### src/rtl/cpu_mem_split_ctrl.sv
// ============================================================================
//  Module   : cpu_mem_split_ctrl
//  Purpose  : CPU load/store to pipelined-wishbone bridge that splits
//             misaligned accesses into two word cycles and re-assembles reads.
//  Revision : 1.0  initial release
// ============================================================================
`default_nettype none

module cpu_mem_split_ctrl #(
    parameter int DW      = 32,
    parameter int AW      = 32,
    parameter int TIMEOUT = 255
) (
    input  logic               i_clk,
    input  logic               i_reset_n,
    input  logic               i_stb,
    input  logic               i_we,
    input  logic [AW-1:0]      i_addr,
    input  logic [DW-1:0]      i_wdata,
    input  logic [1:0]         i_size,
    input  logic               i_unsigned,
    output logic               o_stall,
    output logic               o_ack,
    output logic               o_err,
    output logic [DW-1:0]      o_rdata,
    output logic               o_mem_stb,
    output logic               o_mem_we,
    output logic [AW-$clog2(DW/8)-1:0] o_mem_addr,
    output logic [DW-1:0]      o_mem_wdata,
    output logic [DW/8-1:0]    o_mem_sel,
    input  logic [DW-1:0]      i_mem_rdata,
    input  logic               i_mem_ack,
    input  logic               i_mem_stall
);

    localparam int NB = DW / 8;
    localparam int LB = $clog2(NB);

    typedef enum logic [1:0] {
        IDLE = 2'd0,
        REQ  = 2'd1,
        WAIT = 2'd2,
        RESP = 2'd3
    } state_t;

    state_t          state, state_nx;
    logic [AW-1:0]   addr_q;
    logic [DW-1:0]   wdata_q;
    logic            we_q;
    logic [1:0]      size_q;
    logic            uns_q;
    logic            phase;
    logic            err_q;
    logic [DW-1:0]   ph1_data;
    logic [15:0]     cnt;
    logic [DW-1:0]   rdata_q;

    logic [LB-1:0]   offset;
    logic [3:0]      nbytes;
    logic [3:0]      nbytes_in;
    logic [NB-1:0]   bmask;
    logic [DW-1:0]   bits;
    logic            split;
    logic            illegal_in;
    logic            last_phase;
    logic            tmo;
    logic [2*DW-1:0] wd_wide;
    logic [2*NB-1:0] sel_wide;
    logic [DW-1:0]   rd_lo, rd_hi, rd_sh, rd_ext;
    logic            sign;

    always_comb begin
        offset     = addr_q[LB-1:0];
        nbytes     = 4'd1 << size_q;
        nbytes_in  = 4'd1 << i_size;
        illegal_in = int'(nbytes_in) > NB;
        for (int i = 0; i < NB; i++) begin
            bmask[i]        = 4'(i) < nbytes;
            bits[8*i +: 8]  = {8{bmask[i]}};
        end
        split      = (int'(offset) + int'(nbytes)) > NB;
        last_phase = !(split && !phase);
        tmo        = cnt == 16'(TIMEOUT - 1);
        // Unused lanes must stay zero, so data is masked to size before shifting.
        wd_wide    = {{DW{1'b0}}, wdata_q & bits} << {offset, 3'b000};
        sel_wide   = {{NB{1'b0}}, bmask} << offset;
        rd_lo      = phase ? ph1_data : i_mem_rdata;
        rd_hi      = phase ? i_mem_rdata : '0;
        rd_sh      = DW'({rd_hi, rd_lo} >> {offset, 3'b000});
        // Top bit of the contiguous size mask locates the sign bit.
        sign       = |(rd_sh & bits & ~(bits >> 1));
        rd_ext     = (rd_sh & bits) | ((sign && !uns_q) ? ~bits : '0);
    end

    always_ff @(posedge i_clk or negedge i_reset_n) begin
        if (!i_reset_n) state <= IDLE;
        else            state <= state_nx;
    end

    always_comb begin
        state_nx = state;
        case (state)
            IDLE: if (i_stb) state_nx = illegal_in ? RESP : REQ;
            REQ:  if (!i_mem_stall) state_nx = WAIT;
            WAIT: begin
                if (i_mem_ack)  state_nx = last_phase ? RESP : REQ;
                else if (tmo)   state_nx = RESP;
            end
            RESP: state_nx = IDLE;
            default: state_nx = IDLE;
        endcase
    end

    always_ff @(posedge i_clk or negedge i_reset_n) begin
        if (!i_reset_n) begin
            addr_q   <= '0;
            wdata_q  <= '0;
            we_q     <= 1'b0;
            size_q   <= 2'd0;
            uns_q    <= 1'b0;
            phase    <= 1'b0;
            err_q    <= 1'b0;
            ph1_data <= '0;
            cnt      <= '0;
            rdata_q  <= '0;
        end else begin
            case (state)
                IDLE: if (i_stb) begin
                    addr_q  <= i_addr;
                    wdata_q <= i_wdata;
                    we_q    <= i_we;
                    size_q  <= i_size;
                    uns_q   <= i_unsigned;
                    phase   <= 1'b0;
                    err_q   <= illegal_in;
                    cnt     <= '0;
                end
                REQ: if (!i_mem_stall) cnt <= '0;
                WAIT: begin
                    if (i_mem_ack) begin
                        if (!last_phase) begin
                            phase    <= 1'b1;
                            ph1_data <= i_mem_rdata;
                        end else if (!we_q) begin
                            rdata_q  <= rd_ext;
                        end
                    end else if (tmo) begin
                        err_q <= 1'b1;
                    end else begin
                        cnt <= cnt + 16'd1;
                    end
                end
                default: ;
            endcase
        end
    end

    always_comb begin
        o_stall     = state != IDLE;
        o_ack       = state == RESP;
        o_err       = (state == RESP) && err_q;
        o_mem_stb   = state == REQ;
        o_mem_we    = o_mem_stb && we_q;
        o_mem_addr  = addr_q[AW-1:LB] + {{(AW-LB-1){1'b0}}, phase};
        o_mem_wdata = phase ? wd_wide[2*DW-1:DW] : wd_wide[DW-1:0];
        o_mem_sel   = o_mem_stb ? (phase ? sel_wide[2*NB-1:NB] : sel_wide[NB-1:0]) : '0;
        o_rdata     = rdata_q;
    end

endmodule

`default_nettype wire
### config.mk
export PLATFORM = asap7
export DESIGN_NAME = cpu_mem_split_ctrl
export DESIGN_NICKNAME = d
export VERILOG_FILES = /design/src/rtl/cpu_mem_split_ctrl.sv
export SDC_FILE = /design/constraint.sdc
export NUM_CORES = 1
export LEC_CHECK = 0
export BUFFER_PORTS_ARGS = -buffer_cell BUFx2_ASAP7_75t_R
export CORE_ASPECT_RATIO = 0.75
export CORE_MARGIN = 2
export CORE_UTILIZATION = 45
export CORNER = WC
export CTS_CLUSTER_SIZE = 40
export DETAILED_ROUTE_END_ITERATION = 12
export PLACE_DENSITY = 0.8
export SLEW_MARGIN = 15
export SYNTH_ARGS = -nofsm -noshare
export SYNTH_HDL_FRONTEND = slang
export SYNTH_SLANG_ARGS = --single-unit
### constraint.sdc
# times in ps, capacitances in fF
create_clock -name i_clk -period 1380 [get_ports i_clk]
set_clock_uncertainty 10 [all_clocks]
set_input_delay 138 -clock i_clk [delete_from_list [all_inputs] [get_ports i_clk]]
set_output_delay 138 -clock i_clk [all_outputs]
set_load 5 [all_outputs]
### asap7_excerpts/config.mk
# From asap7/config.mk (excerpt)
# A value set with ?= is a default, which the design's own settings replace.
export DONT_USE_CELLS          = *x1p*_ASAP7* *xp*_ASAP7*
export DONT_USE_CELLS          += SDF* ICG*
export IO_PLACER_H             ?= M4
export IO_PLACER_V             ?= M5
export MIN_ROUTING_LAYER       ?= M2
export MIN_CLK_ROUTING_LAYER   ?= M4
export MAX_ROUTING_LAYER       ?= M7
### asap7_excerpts/tech.lef
# From asap7/lef/asap7_tech_1x_201209.lef (excerpt)
LAYER M2
  TYPE ROUTING ;
  DIRECTION HORIZONTAL ;
  WIDTH 0.018 ;
  PITCH 0.045 0.036 ;
END M2
LAYER M3
  TYPE ROUTING ;
  DIRECTION VERTICAL ;
  PITCH 0.036 ;
  WIDTH 0.018 ;
END M3
LAYER M4
  TYPE ROUTING ;
  DIRECTION HORIZONTAL ;
  PITCH 0.048 ;
  WIDTH 0.024 ;
END M4
LAYER M5
  TYPE ROUTING ;
  DIRECTION VERTICAL ;
  PITCH 0.048 ;
  WIDTH 0.024 ;
END M5
LAYER M6
  TYPE ROUTING ;
  DIRECTION HORIZONTAL ;
  PITCH 0.064 ;
  WIDTH 0.032 ;
END M6
LAYER M7
  TYPE ROUTING ;
  DIRECTION VERTICAL ;
  PITCH 0.064 ;
  WIDTH 0.032 ;
  TYPE ROUTING ;
  DIRECTION VERTICAL ;
END M7
# From asap7/lef/asap7sc7p5t_28_R_1x_220121a.lef (excerpt)
SITE asap7sc7p5t
  CLASS CORE ;
  SIZE 0.054 BY 0.270 ;
END asap7sc7p5t
### asap7_excerpts/setRC.tcl
# From asap7/setRC.tcl (excerpt)
# Resistance in kohm and capacitance in fF, per um of wire. Final timing uses extracted values instead.
set_layer_rc -layer M2 -resistance 4.62311E-02 -capacitance 1.84542E-01
set_layer_rc -layer M3 -resistance 3.63251E-02 -capacitance 1.53955E-01
set_layer_rc -layer M4 -resistance 2.03083E-02 -capacitance 1.89434E-01
set_layer_rc -layer M5 -resistance 1.93005E-02 -capacitance 1.71593E-01
set_layer_rc -layer M6 -resistance 1.18619E-02 -capacitance 1.76146E-01
set_layer_rc -layer M7 -resistance 1.25311E-02 -capacitance 1.47030E-01
set_wire_rc -signal -resistance 3.23151E-02 -capacitance 1.73323E-01
set_wire_rc -clock -resistance 5.13971E-02 -capacitance 1.44549E-01
### asap7_excerpts/cells.lib
/* An excerpt, not the whole library; the values are those that the flow read. Cells: for some kinds
   of gate, the type with the most total area after synthesis of run 1. Some cells of the worst
   setup path after synthesis of run 1 are included. Some of that path's arcs have their delay
   table, with only the index points near the path's slews and loads. Where several tables fit an
   arc's edges, the slowest sets its delay; tables that set no delay on this path are left out.
   Further tables are examples, with their first few index points only. All files have the units and
   conditions of the first. Everything else is left out. */
/* asap7/lib/NLDM/asap7sc7p5t_AO_RVT_SS_nldm_211120.lib.gz */
library (asap7sc7p5t_AO_RVT_SS_nldm_211120) {
  delay_model : table_lookup;
  capacitive_load_unit (1,ff);
  leakage_power_unit : "1pW";
  time_unit : "1ps";
  voltage_unit : "1V";
  nom_temperature : 100;
  nom_voltage : 0.63;
  operating_conditions (PVT_0P63V_100C) {
    process : 1;
    temperature : 100;
    voltage : 0.63;
  }
  power_lut_template (power_template_7x7_x1) {
    variable_1 : input_transition_time;
    variable_2 : total_output_net_capacitance;
  }
  cell (AO21x1_ASAP7_75t_R) {
    area : 0.08748;
    leakage_power () {
      value : 1595.57;
    }
    pin (Y) {
      direction : output;
      function : "(A1 * A2) + (B)";
      internal_power () {
        related_pin : "B";
        when : "(!A1 * !A2)";
        rise_power (power_template_7x7_x1) {
          index_1 ("5, 10, 20");
          index_2 ("0.72, 1.44, 2.88");
          values ( \
            "0.0825674, 0.085276, 0.087346", \
            "0.0801757, 0.0829891, 0.0852547", \
            "0.0757783, 0.0782676, 0.0810863" \
          );
        }
      }
    }
    pin (A1) {
      direction : input;
      capacitance : 0.514506;
    }
    pin (A2) {
      direction : input;
      capacitance : 0.528252;
    }
    pin (B) {
      direction : input;
      capacitance : 0.529141;
    }
  }
}
/* asap7/lib/NLDM/asap7sc7p5t_INVBUF_RVT_SS_nldm_220122.lib.gz */
library (asap7sc7p5t_INVBUF_RVT_SS_nldm_211120) {
  lu_table_template (delay_template_7x7_x1) {
    variable_1 : input_net_transition;
    variable_2 : total_output_net_capacitance;
  }
  cell (BUFx6f_ASAP7_75t_R) {
    area : 0.1458;
    pin (Y) {
      direction : output;
      function : "A";
      timing () {
        related_pin : "A";
        timing_sense : positive_unate;
        timing_type : combinational;
        cell_fall (delay_template_7x7_x1) {
          index_1 ("20, 40, 80, 160");
          index_2 ("2.88, 5.76, 11.52");
          values ( \
            "28.8082, 32.1925, 37.8381", \
            "35.6888, 39.0962, 44.7122", \
            "45.8207, 49.4843, 55.4354", \
            "59.1864, 63.2342, 69.599" \
          );
        }
      }
    }
    pin (A) {
      direction : input;
      capacitance : 1.11924;
    }
  }
}
/* asap7/lib/NLDM/asap7sc7p5t_OA_RVT_SS_nldm_211120.lib.gz */
library (asap7sc7p5t_OA_RVT_SS_nldm_211120) {
  cell (OA21x2_ASAP7_75t_R) {
    area : 0.10206;
    leakage_power () {
      value : 2495.68;
    }
    pin (Y) {
      direction : output;
      function : "(A1 * B) + (A2 * B)";
    }
    pin (A1) {
      direction : input;
      capacitance : 0.513005;
    }
    pin (A2) {
      direction : input;
      capacitance : 0.542924;
    }
    pin (B) {
      direction : input;
      capacitance : 0.531608;
    }
  }
}
/* asap7/lib/NLDM/asap7sc7p5t_SEQ_RVT_SS_nldm_220123.lib */
library (asap7sc7p5t_SEQ_RVT_SS_nldm_220123) {
  lu_table_template (delay_template_7x7) {
    variable_1 : input_net_transition;
    variable_2 : total_output_net_capacitance;
  }
  power_lut_template (passive_power_template_7x1) {
    variable_1 : input_transition_time;
  }
  cell (DFFASRHQNx1_ASAP7_75t_R) {
    area : 0.37908;
    leakage_power () {
      value : 4004.39;
    }
    pin (QN) {
      direction : output;
      function : "IQN";
      timing () {
        related_pin : "CLK";
        timing_sense : non_unate;
        timing_type : rising_edge;
        cell_fall (delay_template_7x7) {
          index_1 ("5, 10");
          index_2 ("0.72, 1.44, 2.88");
          values ( \
            "80.3453, 89.6984, 103.894", \
            "82.1774, 91.5516, 105.75" \
          );
        }
      }
    }
    pin (CLK) {
      direction : input;
      capacitance : 0.433982;
      internal_power () {
        when : "(!D * !RESETN * !SETN * !QN)";
        rise_power (passive_power_template_7x1) {
          index_1 ("5, 10");
          values ( \
            "0.212268, 0.210696" \
          );
        }
      }
    }
    pin (D) {
      direction : input;
      capacitance : 0.527811;
    }
    pin (RESETN) {
      direction : input;
      capacitance : 0.704025;
    }
    pin (SETN) {
      direction : input;
      capacitance : 1.02641;
    }
    ff (IQN,IQNN) {
      clear : "!SETN";
      clocked_on : "CLK";
      next_state : "!D";
      preset : "!RESETN";
    }
  }
}
/* asap7/lib/NLDM/asap7sc7p5t_SIMPLE_RVT_SS_nldm_211120.lib.gz */
library (asap7sc7p5t_SIMPLE_RVT_SS_nldm_211120) {
  lu_table_template (delay_template_7x7_x1) {
    variable_1 : input_net_transition;
    variable_2 : total_output_net_capacitance;
  }
  cell (NAND2x1_ASAP7_75t_R) {
    area : 0.08748;
    leakage_power () {
      value : 1019.9;
    }
    pin (Y) {
      direction : output;
      function : "(!A) + (!B)";
    }
    pin (A) {
      direction : input;
      capacitance : 0.924899;
    }
    pin (B) {
      direction : input;
      capacitance : 0.924444;
    }
  }
  cell (NOR2x1_ASAP7_75t_R) {
    area : 0.08748;
    leakage_power () {
      value : 1352.53;
    }
    pin (Y) {
      direction : output;
      function : "(!A * !B)";
    }
    pin (A) {
      direction : input;
      capacitance : 0.940205;
    }
    pin (B) {
      direction : input;
      capacitance : 0.955654;
    }
  }
  cell (OR4x1_ASAP7_75t_R) {
    area : 0.10206;
    pin (Y) {
      direction : output;
      function : "(A) + (B) + (C) + (D)";
      timing () {
        related_pin : "D";
        timing_sense : positive_unate;
        timing_type : combinational;
        cell_fall (delay_template_7x7_x1) {
          index_1 ("10, 20");
          index_2 ("2.88, 5.76, 11.52");
          values ( \
            "74.318, 91.0416, 120.609", \
            "76.118, 92.8381, 122.403" \
          );
        }
      }
    }
    pin (A) {
      direction : input;
      capacitance : 0.553988;
    }
    pin (B) {
      direction : input;
      capacitance : 0.50988;
    }
    pin (C) {
      direction : input;
      capacitance : 0.505853;
    }
    pin (D) {
      direction : input;
      capacitance : 0.524946;
    }
  }
  cell (OR5x1_ASAP7_75t_R) {
    area : 0.11664;
    pin (Y) {
      direction : output;
      function : "(A) + (B) + (C) + (D) + (E)";
      timing () {
        related_pin : "E";
        timing_sense : positive_unate;
        timing_type : combinational;
        cell_fall (delay_template_7x7_x1) {
          index_1 ("10, 20");
          index_2 ("0.72, 1.44");
          values ( \
            "71.802, 78.8959", \
            "73.7134, 80.7947" \
          );
        }
      }
    }
    pin (A) {
      direction : input;
      capacitance : 0.483058;
    }
    pin (B) {
      direction : input;
      capacitance : 0.434739;
    }
    pin (C) {
      direction : input;
      capacitance : 0.433194;
    }
    pin (D) {
      direction : input;
      capacitance : 0.434474;
    }
    pin (E) {
      direction : input;
      capacitance : 0.47167;
    }
  }
  cell (XOR2x2_ASAP7_75t_R) {
    area : 0.16038;
    pin (Y) {
      direction : output;
      function : "(A * !B) + (!A * B)";
      timing () {
        related_pin : "B";
        timing_sense : negative_unate;
        timing_type : combinational;
        when : "A";
        cell_rise (delay_template_7x7_x1) {
          index_1 ("20, 40, 80");
          index_2 ("2.88, 5.76");
          values ( \
            "59.2748, 69.5745", \
            "65.8999, 76.2168", \
            "75.7896, 86.1243" \
          );
        }
      }
    }
    pin (A) {
      direction : input;
      capacitance : 0.847255;
    }
    pin (B) {
      direction : input;
      capacitance : 0.901156;
    }
  }
}
# Use of the excerpt's cells after synthesis of run 1
# cell n area_um2
set synth_cells_by_type {}
lappend synth_cells_by_type {DFFASRHQNx1 152 57.620}
lappend synth_cells_by_type {AO21x1 130 11.372}
lappend synth_cells_by_type {OA21x2 84 8.573}
lappend synth_cells_by_type {NOR2x1 90 7.873}
lappend synth_cells_by_type {NAND2x1 88 7.698}
lappend synth_cells_by_type {XOR2x2 25 4.010}
lappend synth_cells_by_type {OR4x1 15 1.531}
lappend synth_cells_by_type {BUFx6f 3 0.437}
lappend synth_cells_by_type {OR5x1 3 0.350}
lappend synth_cells_by_type {{types not in the excerpt (22)} 499 47.852}
lappend synth_cells_by_type {{all cells} 1089 147.316}

# Slew, load and delay along the worst setup path after synthesis of run 1
# OpenSTA, ideal clock, no wires.
dict set report synth_path_start {
  path_kind {register to output}
  launch_clock_arrival_ps 0.0
}
# cell arc edges input_transition_ps output_load_fF cell_delay_ps t_out_ps
set synth_arcs {}
lappend synth_arcs {DFFASRHQNx1 {CLK to QN} {rise to fall} 0.0 1.12 83.7 83.7}
lappend synth_arcs {BUFx6f {A to Y} {fall to fall} 40.5 5.70 39.1 122.8}
lappend synth_arcs {OR4x1 {D to Y} {fall to fall} 17.5 3.30 78.1 200.9}
lappend synth_arcs {OR3x1 {A to Y} {fall to fall} 48.9 1.12 53.9 254.9}
lappend synth_arcs {BUFx6f {A to Y} {fall to fall} 23.4 5.26 32.8 287.6}
lappend synth_arcs {OR4x1 {B to Y} {fall to fall} 16.3 1.12 59.1 346.7}
lappend synth_arcs {BUFx6f {A to Y} {fall to fall} 27.1 5.31 34.1 380.8}
lappend synth_arcs {OR5x1 {E to Y} {fall to fall} 16.5 0.89 74.7 455.6}
lappend synth_arcs {XOR2x2 {B to Y} {fall to rise} 28.7 5.00 69.7 525.3}
dict set report synth_capture {
  arrival_ps 525.3
  required_time_ps 1232.0
  setup_slack_ps 706.7
}

==> results.py, run 1 <==
metrics = {
    "outcome": {
        "status": "finished clean",
    },
    "power": {
        "power.switching_uw": 338,
        "p_leak_uw": 1.72,
        "seqPwrFrac_pct": 28.0,
        "p_int_uw": 428,
        "switching_share_pct": 44.0,
        "combPwrFrac_pct": 59.5,
        "clkPwrFrac_pct": 12.4,
        "peakVddDrop_v": 0.00178,
        "pwr_density_cell_nw_per_um2": 4470,
    },
    "floorplan": {
        "dieHeight_microns": 19.7,
        "rows": 57,
        "die_w_microns": 24.9,
        "die_area_sq_um": 490,
        "core_area_sq_um": 320,
        "io_pins": 208,
        "start_util_pct": 46.0,
    },
    "clock_network": {
        "postCtsSetupBuffers": 0,
        "clk_latency_ps": 129,
        "cts_tree": "built",
        "ctsHoldBuffers": 0,
        "path_clk_slew_ps": 26,
        "cts_max_level": 4,
        "cts_buffer_depth": 2,
        "clkSinkCount": 152,
        "cts_resized": 0,
        "cts_buffers": 17,
        "cts_root_buf": "BUFx4",
    },
    "routing": {
        "wl_per_cell_microns": 2.48,
        "wl_m2_mm": 1.33,
        "num_vias": 11457,
        "totalWireLength_mm": 3.72,
        "drcViolationCount": 0,
        "vias_per_cell": 7.63,
        "drtPass1Iterations": 6,
        "routed-wl-m4_microns": 577,
        "ant_nets": 0,
        "wl_m3_mm": 1.57,
        "drt-initial-drc-count": 364,
    },
    "logic_synthesis": {
        "synthTopCellsByArea": "DFFASRHQNx1 39%, AO21x1 7.7%, OA21x2 5.8%, NOR2x1 5.3%, NAND2x1 5.2%",
        "synthArstFlopShare_pct": 100,
        "syn_area_per_cell_sq_um": 0.135,
        "synth_area_sq_um": 147,
        "synth_top_area_cell": "DFFASRHQNx1",
        "yosysUniqueCellTypes": 31,
        "synthDominantCellAreaShare_pct": 39.1,
        "yosys-top-cells-count": "152 x DFFASRHQNx1, 130 x AO21x1, 100 x BUFx2",
        "synth_most_common_cell": "DFFASRHQNx1",
        "ys_warn_count": 1,
        "ys_seq_area_share_pct": 39.1,
        "synthCells": 1089,
        "synth-seq-cells": 152,
        "synth_flop_cell": "DFFASRHQNx1",
    },
    "sta": {
        "finalSetupTns_ps": 0,
        "rsz0062_at_grt": "no",
        "fin_ws_ps": 455,
        "finalCritPeriodShare_pct": 67.1,
        "tightest_slew_ps": 263,
        "finalHoldViolations": 0,
        "slew_viol_final": 0,
        "max_slew_margin_pct": 17.9,
        "period_minus_slack_ps": 925,
        "fmax_ghz": 1.08,
        "finalSetupViolations": 0,
    },
    "final_layout": {
        "final_cells": 1501,
        "drive_gt1_share_pct": 39.3,
        "syn_to_final_growth_pct": 16.5,
        "utilization_pct": 53.7,
        "final_area_sq_um": 172,
        "multi_input_area_sq_um": 78.8,
        "regArea_sq_um": 57.6,
        "nets": 1479,
        "antennaDiodeCount": 0,
        "n_fill_cell": 1610,
    },
    "global_route": {
        "grt_pass1_vias": 10031,
        "grt_pass1_wl_mm": 5.64,
        "grt_max_degree": 97,
        "grt_overflow": 0,
        "grt_use_total_pct": 9.00,
    },
    "worst_setup_path": {
        "path_common_cell": "BUFx2",
        "crit_chain": "BUFx2, NOR2x1, BUFx2, AO222x2, BUFx2",
        "cpMaxStageDelayCell": "DFFASRHQNx1",
        "path_delay_family": "buffers and inverters",
        "worstPathArrival_ps": 778,
        "critPathBufInv": 3,
        "slowest_delay_ps": 173,
        "start_kind": "register",
        "required_ps": 1232,
        "rr_worst_depth": 5,
        "worst-path-stages": 5,
        "critPathKind": "register to primary output",
        "path_max_fanout": 43,
        "endpoint_kind": "primary output",
    },
    "placement": {
        "place_hpwl_mm": 2.77,
        "port_buffers": 207,
        "dp_cells": 1466,
        "gp_congestion": 0.568,
        "placed_area_sq_um": 166,
        "post-place-ws_ps": 599,
    },
    "worst_hold_path": {
        "hold_class": "primary input to async pin",
    },
    "flow_run": {
        "cap_violations": 0,
    },
}
## stage by stage
step / power (uW) / hold WS (ps)
after floorplan: 592 / 70.1
after global placement: 663 / 75.2
after detailed placement: 667 / 78.4
after CTS: 764 / 21.7
after global routing: 796 / 3.35
final: 768 / 13.1
## layout by cell type (no fill, tap or decap), types with 5 or more instances in the layout
| cell type | instances |
|---|---|
| AND2x2 | 82 |
| OR3x1 | 48 |
| BUFx2 | 212 |
| AOI211x1 | 8 |
| AND3x1 | 15 |
| DFFASRHQNx1 | 152 |
| NAND2x1 | 88 |
| OR4x1 | 15 |
| OR2x2 | 11 |
| OA211x2 | 52 |
| NOR2x1 | 90 |
| INVx1 | 66 |
| AND4x1 | 6 |
| INVx6 | 6 |
| AOI21x1 | 5 |
| OAI21x1 | 35 |
| TIEHIx1 | 152 |
| BUFx10 | 17 |
| OA31x2 | 17 |
| AO21x1 | 130 |
| AO32x1 | 18 |
| AO222x2 | 16 |
| XOR2x2 | 25 |
| OA21x2 | 84 |
| OAI22x1 | 9 |
## worst reg2reg max path, stage delays in order (launching register included)
cell and delay, ps:
DFFASRHQNx1 173, BUFx2 164, OA211x2 71, OR4x1 66, AO21x1 132, OA31x2 89
## layout make-up
cell class	instances	share of cell area (%)
clock buffer	22	2.43
clock inverter	10	0.612
inverter	68	1.75
multi-input combinational	763	45.9
sequential	152	33.6
tap	114	1.94
tie	152	3.87
timing repair buffer	220	9.95
## registers in the layout, summed over array words and instances (netlist names)
signal    cells
wdata_q      32
phase         1
addr_q       32
we_q          1
ph1_data     32
state         2
cnt          16
uns_q         1
o_rdata      32
size_q        2
err_q         1
## path summary, 6_finish.rpt
check / start / slack [ps] / to
min in group i_clk: i_addr[20] / 27 / addr_q[20]$_DFFE_PN0P_
max reg2reg: addr_q[1]$_DFFE_PN0P_ / 645 / o_rdata[17]$_DFFE_PN0P_
max: addr_q[1]$_DFFE_PN0P_ / 455 / o_mem_wdata[4]
min reg2reg: cnt[3]$_DFFE_PN0P_ / 78 / cnt[3]$_DFFE_PN0P_
min: i_reset_n / 13 / addr_q[19]$_DFFE_PN0P_
max in group asynchronous: i_reset_n / 1113 / ph1_data[19]$_DFFE_PN0P_
## power groups by stage
stage	registers [uW]	clock network [uW]	logic, uW
after floorplan	205	0	387
after global placement	215	0	447
after detailed placement	217	0	451
after CTS	215	96.7	452
after global routing	219	100	477
final	215	95.4	457
## cells by family (layout without fill, tap and decap cells)
family / after synthesis / after routing / share of synthesized area, %
XOR/XNOR: 27 / 27 / 2.94
AND/OR/NAND/NOR: 359 / 359 / 21.6
flip-flops: 152 / 152 / 39.1
buffers and inverters: 173 / 320 / 7.38
other: 1 / 152 / 0.0297
AO/OA/AOI/OAI: 377 / 377 / 28.9
## layer usage
metal / vias up / part of all wire (%) / global-route usage (%)
M3: 954 / 42 / 15.3
M2: 6127 / 36 / 21.2
M7: - / 0 / 0
M4: 180 / 16 / 4.69
M5: 6 / 6.6 / 3.56
M1: 4190 / - / -
M6: 0 / 0 / 0
No activity file was read; power rests on OpenSTA's default activity.
==> run 2: changes to the inputs <==
Clock period 1380 ps to 910 ps, I/O delays scaled along.
==> run 2 against run 1 <==
  * Clock-buffer cell count fell by 2
  * Largest power group unchanged
  * Non-clock buffer count rose by 82
  * Via count rose by 3.4%
  * Sequential cell count did not move
  * First-iteration DRC count rose by 19%
  * Sequential share of layout area fell by 1.2 points
  * Clock power rose by 51%
  * Register-to-register slack got worse by 390 ps
==> results.py, run 2 (same netlist as run 1, synthesis figures left out) <==
metrics = {
    "placement": {
        "place_hpwl_mm": 2.76,
        "dp_cells": 1468,
        "gp_congestion": 0.573,
        "port_buffers": 207,
    },
    "worst_setup_path": {
        "timing.rr.end": "o_rdata[26]$_DFFE_PN0P_",
        "startpoint": "addr_q[2]$_DFFE_PN0P_",
        "start_kind": "register",
        "critPathKind": "register to primary output",
        "rr_worst_depth": 6,
        "required_ps": 809,
        "path_max_fanout": 9,
        "worstPathArrival_ps": 710,
        "cp-endpoint": "o_mem_addr[25]",
        "endpoint_kind": "primary output",
        "reg2reg_setup_slack_ps": 260,
        "rr_startpoint": "phase$_DFFE_PN0P_",
    },
    "routing": {
        "num_vias": 11841,
        "drcViolationCount": 0,
        "vias_per_cell": 7.48,
        "drt-initial-drc-count": 433,
        "wl_per_cell_microns": 2.39,
        "totalWireLength_mm": 3.78,
        "drtPass1Iterations": 4,
        "ant_nets": 0,
    },
    "final_layout": {
        "final_cell_mix": "296 x BUFx2, 152 x DFFASRHQNx1, 152 x TIEHIx1",
        "final_cells": 1583,
        "antennaDiodeCount": 0,
        "drive_gt1_share_pct": 42.7,
        "syn_to_final_growth_pct": 20.7,
        "n_fill_cell": 1660,
        "nets": 1561,
        "final_common_cell": "BUFx2",
    },
    "worst_hold_path": {
        "hold_class": "primary input to register",
    },
    "power": {
        "p_leak_uw": 1.77,
        "fin_total_pwr_uw": 1160,
        "pwr_density_cell_nw_per_um2": 6540,
        "peakVddDrop_v": 0.00268,
    },
    "floorplan": {
        "io_pins": 208,
        "die_w_microns": 24.9,
        "core_area_sq_um": 320,
        "dieHeight_microns": 19.7,
        "die_area_sq_um": 490,
        "rows": 57,
        "start_util_pct": 46.0,
    },
    "sta": {
        "fmax_ghz": 1.23,
        "hold_slack_ps": 8.55,
        "tightest_slew_ps": 283,
        "finalSetupViolations": 0,
        "finalCritPeriodShare_pct": 89.1,
        "rsz0062_at_grt": "no",
        "slew_viol_final": 0,
        "max_slew_margin_pct": 11.6,
        "finalHoldViolations": 0,
        "finalSetupTns_ps": 0,
        "period_minus_slack_ps": 811,
    },
    "global_route": {
        "grt_use_total_pct": 8.96,
        "grt_pass1_vias": 10323,
        "grt_pass1_wl_mm": 5.71,
        "grt_overflow": 0,
        "grt_max_degree": 99,
    },
    "flow_run": {
        "cap_violations": 0,
    },
    "clock_network": {
        "path_clk_slew_ps": 26,
        "cts_tree": "built",
        "cts_max_level": 4,
        "cts_buffers": 17,
        "cts_buffer_depth": 2,
        "clk_latency_ps": 125,
        "cts_root_buf": "BUFx4",
        "cts_resized": 0,
        "clkSinkCount": 152,
    },
    "outcome": {
        "status": "finished clean",
    },
}
[run 2: worst min path at each step]
stage / start / cells after the start / endpoint
after detailed placement: cnt[3]$_DFFE_PN0P_ / 1 / cnt[3]$_DFFE_PN0P_
final: i_wdata[2] / 3 / wdata_q[2]$_DFFE_PN0P_
after floorplan: i_reset_n / 0 / addr_q[0]$_DFFE_PN0P_
after global placement: cnt[3]$_DFFE_PN0P_ / 1 / cnt[3]$_DFFE_PN0P_
after global routing: i_wdata[2] / 3 / wdata_q[2]$_DFFE_PN0P_
after CTS: i_reset_n / 2 / addr_q[14]$_DFFE_PN0P_
[run 2: power by group]
group / switching [uW] / internal (uW)
Combinational: 377 / 315
Clock: 68.2 / 75.8
Sequential: 72.5 / 252
[run 2: cell type report]
type                       count  area, sq um  share of cell area [%]
clock buffer                  20         3.85                    2.17
clock inverter                12         2.14                    1.21
inverter                      68         3.00                    1.69
multi-input combinational    763         78.8                    44.3
sequential                   152         57.6                    32.4
tap                          114         3.32                    1.87
tie                          152         6.65                    3.74
timing repair buffer         302         22.4                    12.6
[run 2: routing by layer]
metal	up-vias	GRT usage [%]	wire length (microns)
M4	160	3.39	538
M3	997	16.8	1710
M5	0	2.58	170
M2	6330	21.4	1360
M7	-	0	0
M6	0	0	0
M1	4354	-	-
[run 2: critical path: stages, from the launching register on]
cell and delay [ps]:
DFFASRHQNx1 120, OR4x1 89, OR3x1 86, OR4x1 106, OR5x1 85, XOR2x2 53
BUFx2 42
[run 2: stage by stage]
stage	instance area (sq um)	setup slack [ps]	utilization [%]
after global placement	166	243	51.8
final	178	98.8	55.6
after floorplan	154	284	-
after detailed placement	166	236	51.8
after CTS	178	96.1	55.5
after global routing	178	73.5	55.6
[run 2: repair_timing]
item                                    4_1_cts  5_1_grt
endpoints found under the setup margin        0        0
setup buffers                                 0        0
hold buffers                                 82        1
hold endpoints to repair                    158        9
==> run 3: changes to the inputs <==
Settings changed: ABC_CLOCK_PERIOD_IN_PS set to 910, MAX_ROUTING_LAYER set to M5.
==> run 3 against run 2 <==
  * Non-clock buffer count increased by 3
  * Global-route usage grew 2.8 points
  * Via count shrank 0.82%
  * Clock-buffer cell count increased by 1
  * Total power is 0.18% higher
  * Sequential power is essentially flat
  * Worst setup slack worse by 2.6 ps
  * First-iteration DRC count down 11%
==> results.py, run 3 (same netlist as run 1, synthesis figures left out) <==
metrics = {
    "floorplan": {
        "die_area_sq_um": 490,
        "start_util_pct": 46.0,
        "io_pins": 208,
        "rows": 57,
        "core_area_sq_um": 320,
        "die_w_microns": 24.9,
        "dieHeight_microns": 19.7,
    },
    "sta": {
        "tightest_slew_ps": 262,
        "finalSetupTns_ps": 0,
        "hold_slack_ps": 9.20,
        "slew_viol_final": 0,
        "period_minus_slack_ps": 814,
        "finalSetupViolations": 0,
        "finalHoldViolations": 0,
        "finalCritPeriodShare_pct": 89.4,
        "fmax_ghz": 1.23,
        "max_slew_margin_pct": 18.2,
        "rsz0062_at_grt": "no",
    },
    "global_route": {
        "grt_use_total_pct": 11.8,
        "grt_max_degree": 99,
        "grt_pass1_vias": 10625,
        "grt_pass1_wl_mm": 5.74,
        "grt_overflow": 0,
    },
    "power": {
        "p_leak_uw": 1.79,
        "pwr_density_cell_nw_per_um2": 6540,
        "peakVddDrop_v": 0.00274,
    },
    "routing": {
        "wl_m3_mm": 1.68,
        "wl_per_cell_microns": 2.37,
        "routed-wl-m4_microns": 521,
        "num_vias": 11744,
        "totalWireLength_mm": 3.77,
        "drt-initial-drc-count": 387,
        "vias_per_cell": 7.40,
        "wl_m2_mm": 1.37,
        "drcViolationCount": 0,
        "ant_nets": 0,
        "drtPass1Iterations": 4,
    },
    "clock_network": {
        "clk_latency_ps": 125,
        "cts_max_level": 4,
        "cts_resized": 0,
        "cts_root_buf": "BUFx4",
        "path_clk_slew_ps": 27,
        "clkSinkCount": 152,
        "cts_buffer_depth": 2,
        "cts_buffers": 17,
        "cts_tree": "built",
    },
    "final_layout": {
        "final_area_sq_um": 178,
        "utilization_pct": 55.6,
        "n_fill_cell": 1629,
        "final_common_cell": "BUFx2",
        "syn_to_final_growth_pct": 20.8,
        "antennaDiodeCount": 0,
        "final_cells": 1586,
        "multi_input_area_sq_um": 78.8,
        "regArea_sq_um": 57.6,
        "final_cell_mix": "297 x BUFx2, 152 x DFFASRHQNx1, 152 x TIEHIx1",
        "drive_gt1_share_pct": 42.8,
        "nets": 1564,
    },
    "worst_setup_path": {
        "path_max_fanout": 9,
        "critPathKind": "register to primary output",
        "endpoint_kind": "primary output",
        "required_ps": 809,
        "start_kind": "register",
        "timing.rr.end": "o_rdata[29]$_DFFE_PN0P_",
        "rr_startpoint": "addr_q[1]$_DFFE_PN0P_",
        "reg2reg_setup_slack_ps": 227,
        "rr_worst_depth": 5,
        "worstPathArrival_ps": 713,
    },
    "worst_hold_path": {
        "min_path_cells": 3,
        "hold_class": "primary input to register",
        "hold_start": "i_wdata[31]",
        "holdPathEnd": "wdata_q[31]$_DFFE_PN0P_",
    },
    "flow_run": {
        "cap_violations": 0,
    },
    "placement": {
        "port_buffers": 207,
        "dp_cells": 1468,
        "placed_area_sq_um": 166,
        "gp_congestion": 0.636,
        "place_hpwl_mm": 2.79,
    },
    "outcome": {
        "status": "finished clean",
    },
}
[run 3: report_power, final]
group / internal, uW / switching [uW] / leakage (uW)
logic: 322 / 375 / 1.32
registers: 252 / 73.6 / 0.371
clock network: 74.4 / 65.5 / 0.0975
[run 3: final cells by class]
cell class	instances	area share, %
multi-input cells	763	44.3
tie cells	152	3.74
well taps	114	1.87
clock buffers	21	2.19
clock inverters	11	0.729
inverters	68	1.69
repair buffers	305	13.1
flip-flops and latches	152	32.4
[run 3: stage by stage]
stage / total power, uW / setup WS, ps
after CTS: 1160 / 92.4
after detailed placement: 1010 / 231
final: 1160 / 96.2
after floorplan: 897 / 284
after global placement: 1000 / 243
after global routing: 1210 / 75.6
[run 3: how the worst max path moves through the flow]
stage | startpoint | end | slack, ps | cells after the start
global placement | addr_q[2]$_DFFE_PN0P_ | o_mem_addr[25] | 243 | 6
CTS | addr_q[2]$_DFFE_PN0P_ | o_mem_addr[25] | 92 | 6
detailed placement | addr_q[2]$_DFFE_PN0P_ | o_mem_addr[25] | 231 | 6
finish | addr_q[2]$_DFFE_PN0P_ | o_mem_addr[25] | 96 | 6
floorplan | phase$_DFFE_PN0P_ | o_mem_addr[25] | 284 | 8
global route | addr_q[2]$_DFFE_PN0P_ | o_mem_addr[25] | 76 | 6
[run 3: worst max-delay path, stage by stage, from the launching register on]
cell         delay (ps)
DFFASRHQNx1         121
OR4x1                91
OR3x1                86
OR4x1               104
OR5x1                87
XOR2x2               55
BUFx2                42
[run 3: metal layers]
| layer | GRT usage, % | part of all wire, % | vias to the layer above |
|---|---|---|---|
| M1 | - | - | 4360 |
| M2 | 21.6 | 36 | 6378 |
| M3 | 16.6 | 45 | 858 |
| M4 | 3.54 | 14 | 148 |
| M5 | 2.87 | 5.1 | 0 |
| M6 | - | 0 | 0 |
| M7 | - | 0 | - |
[run 3: repair_timing]
item / in CTS / in global routing
endpoints found under the setup margin: 0 / 0
endpoints found under the hold margin: 158 / 9
setup buffers: 0 / 0
hold buffers: 82 / 2
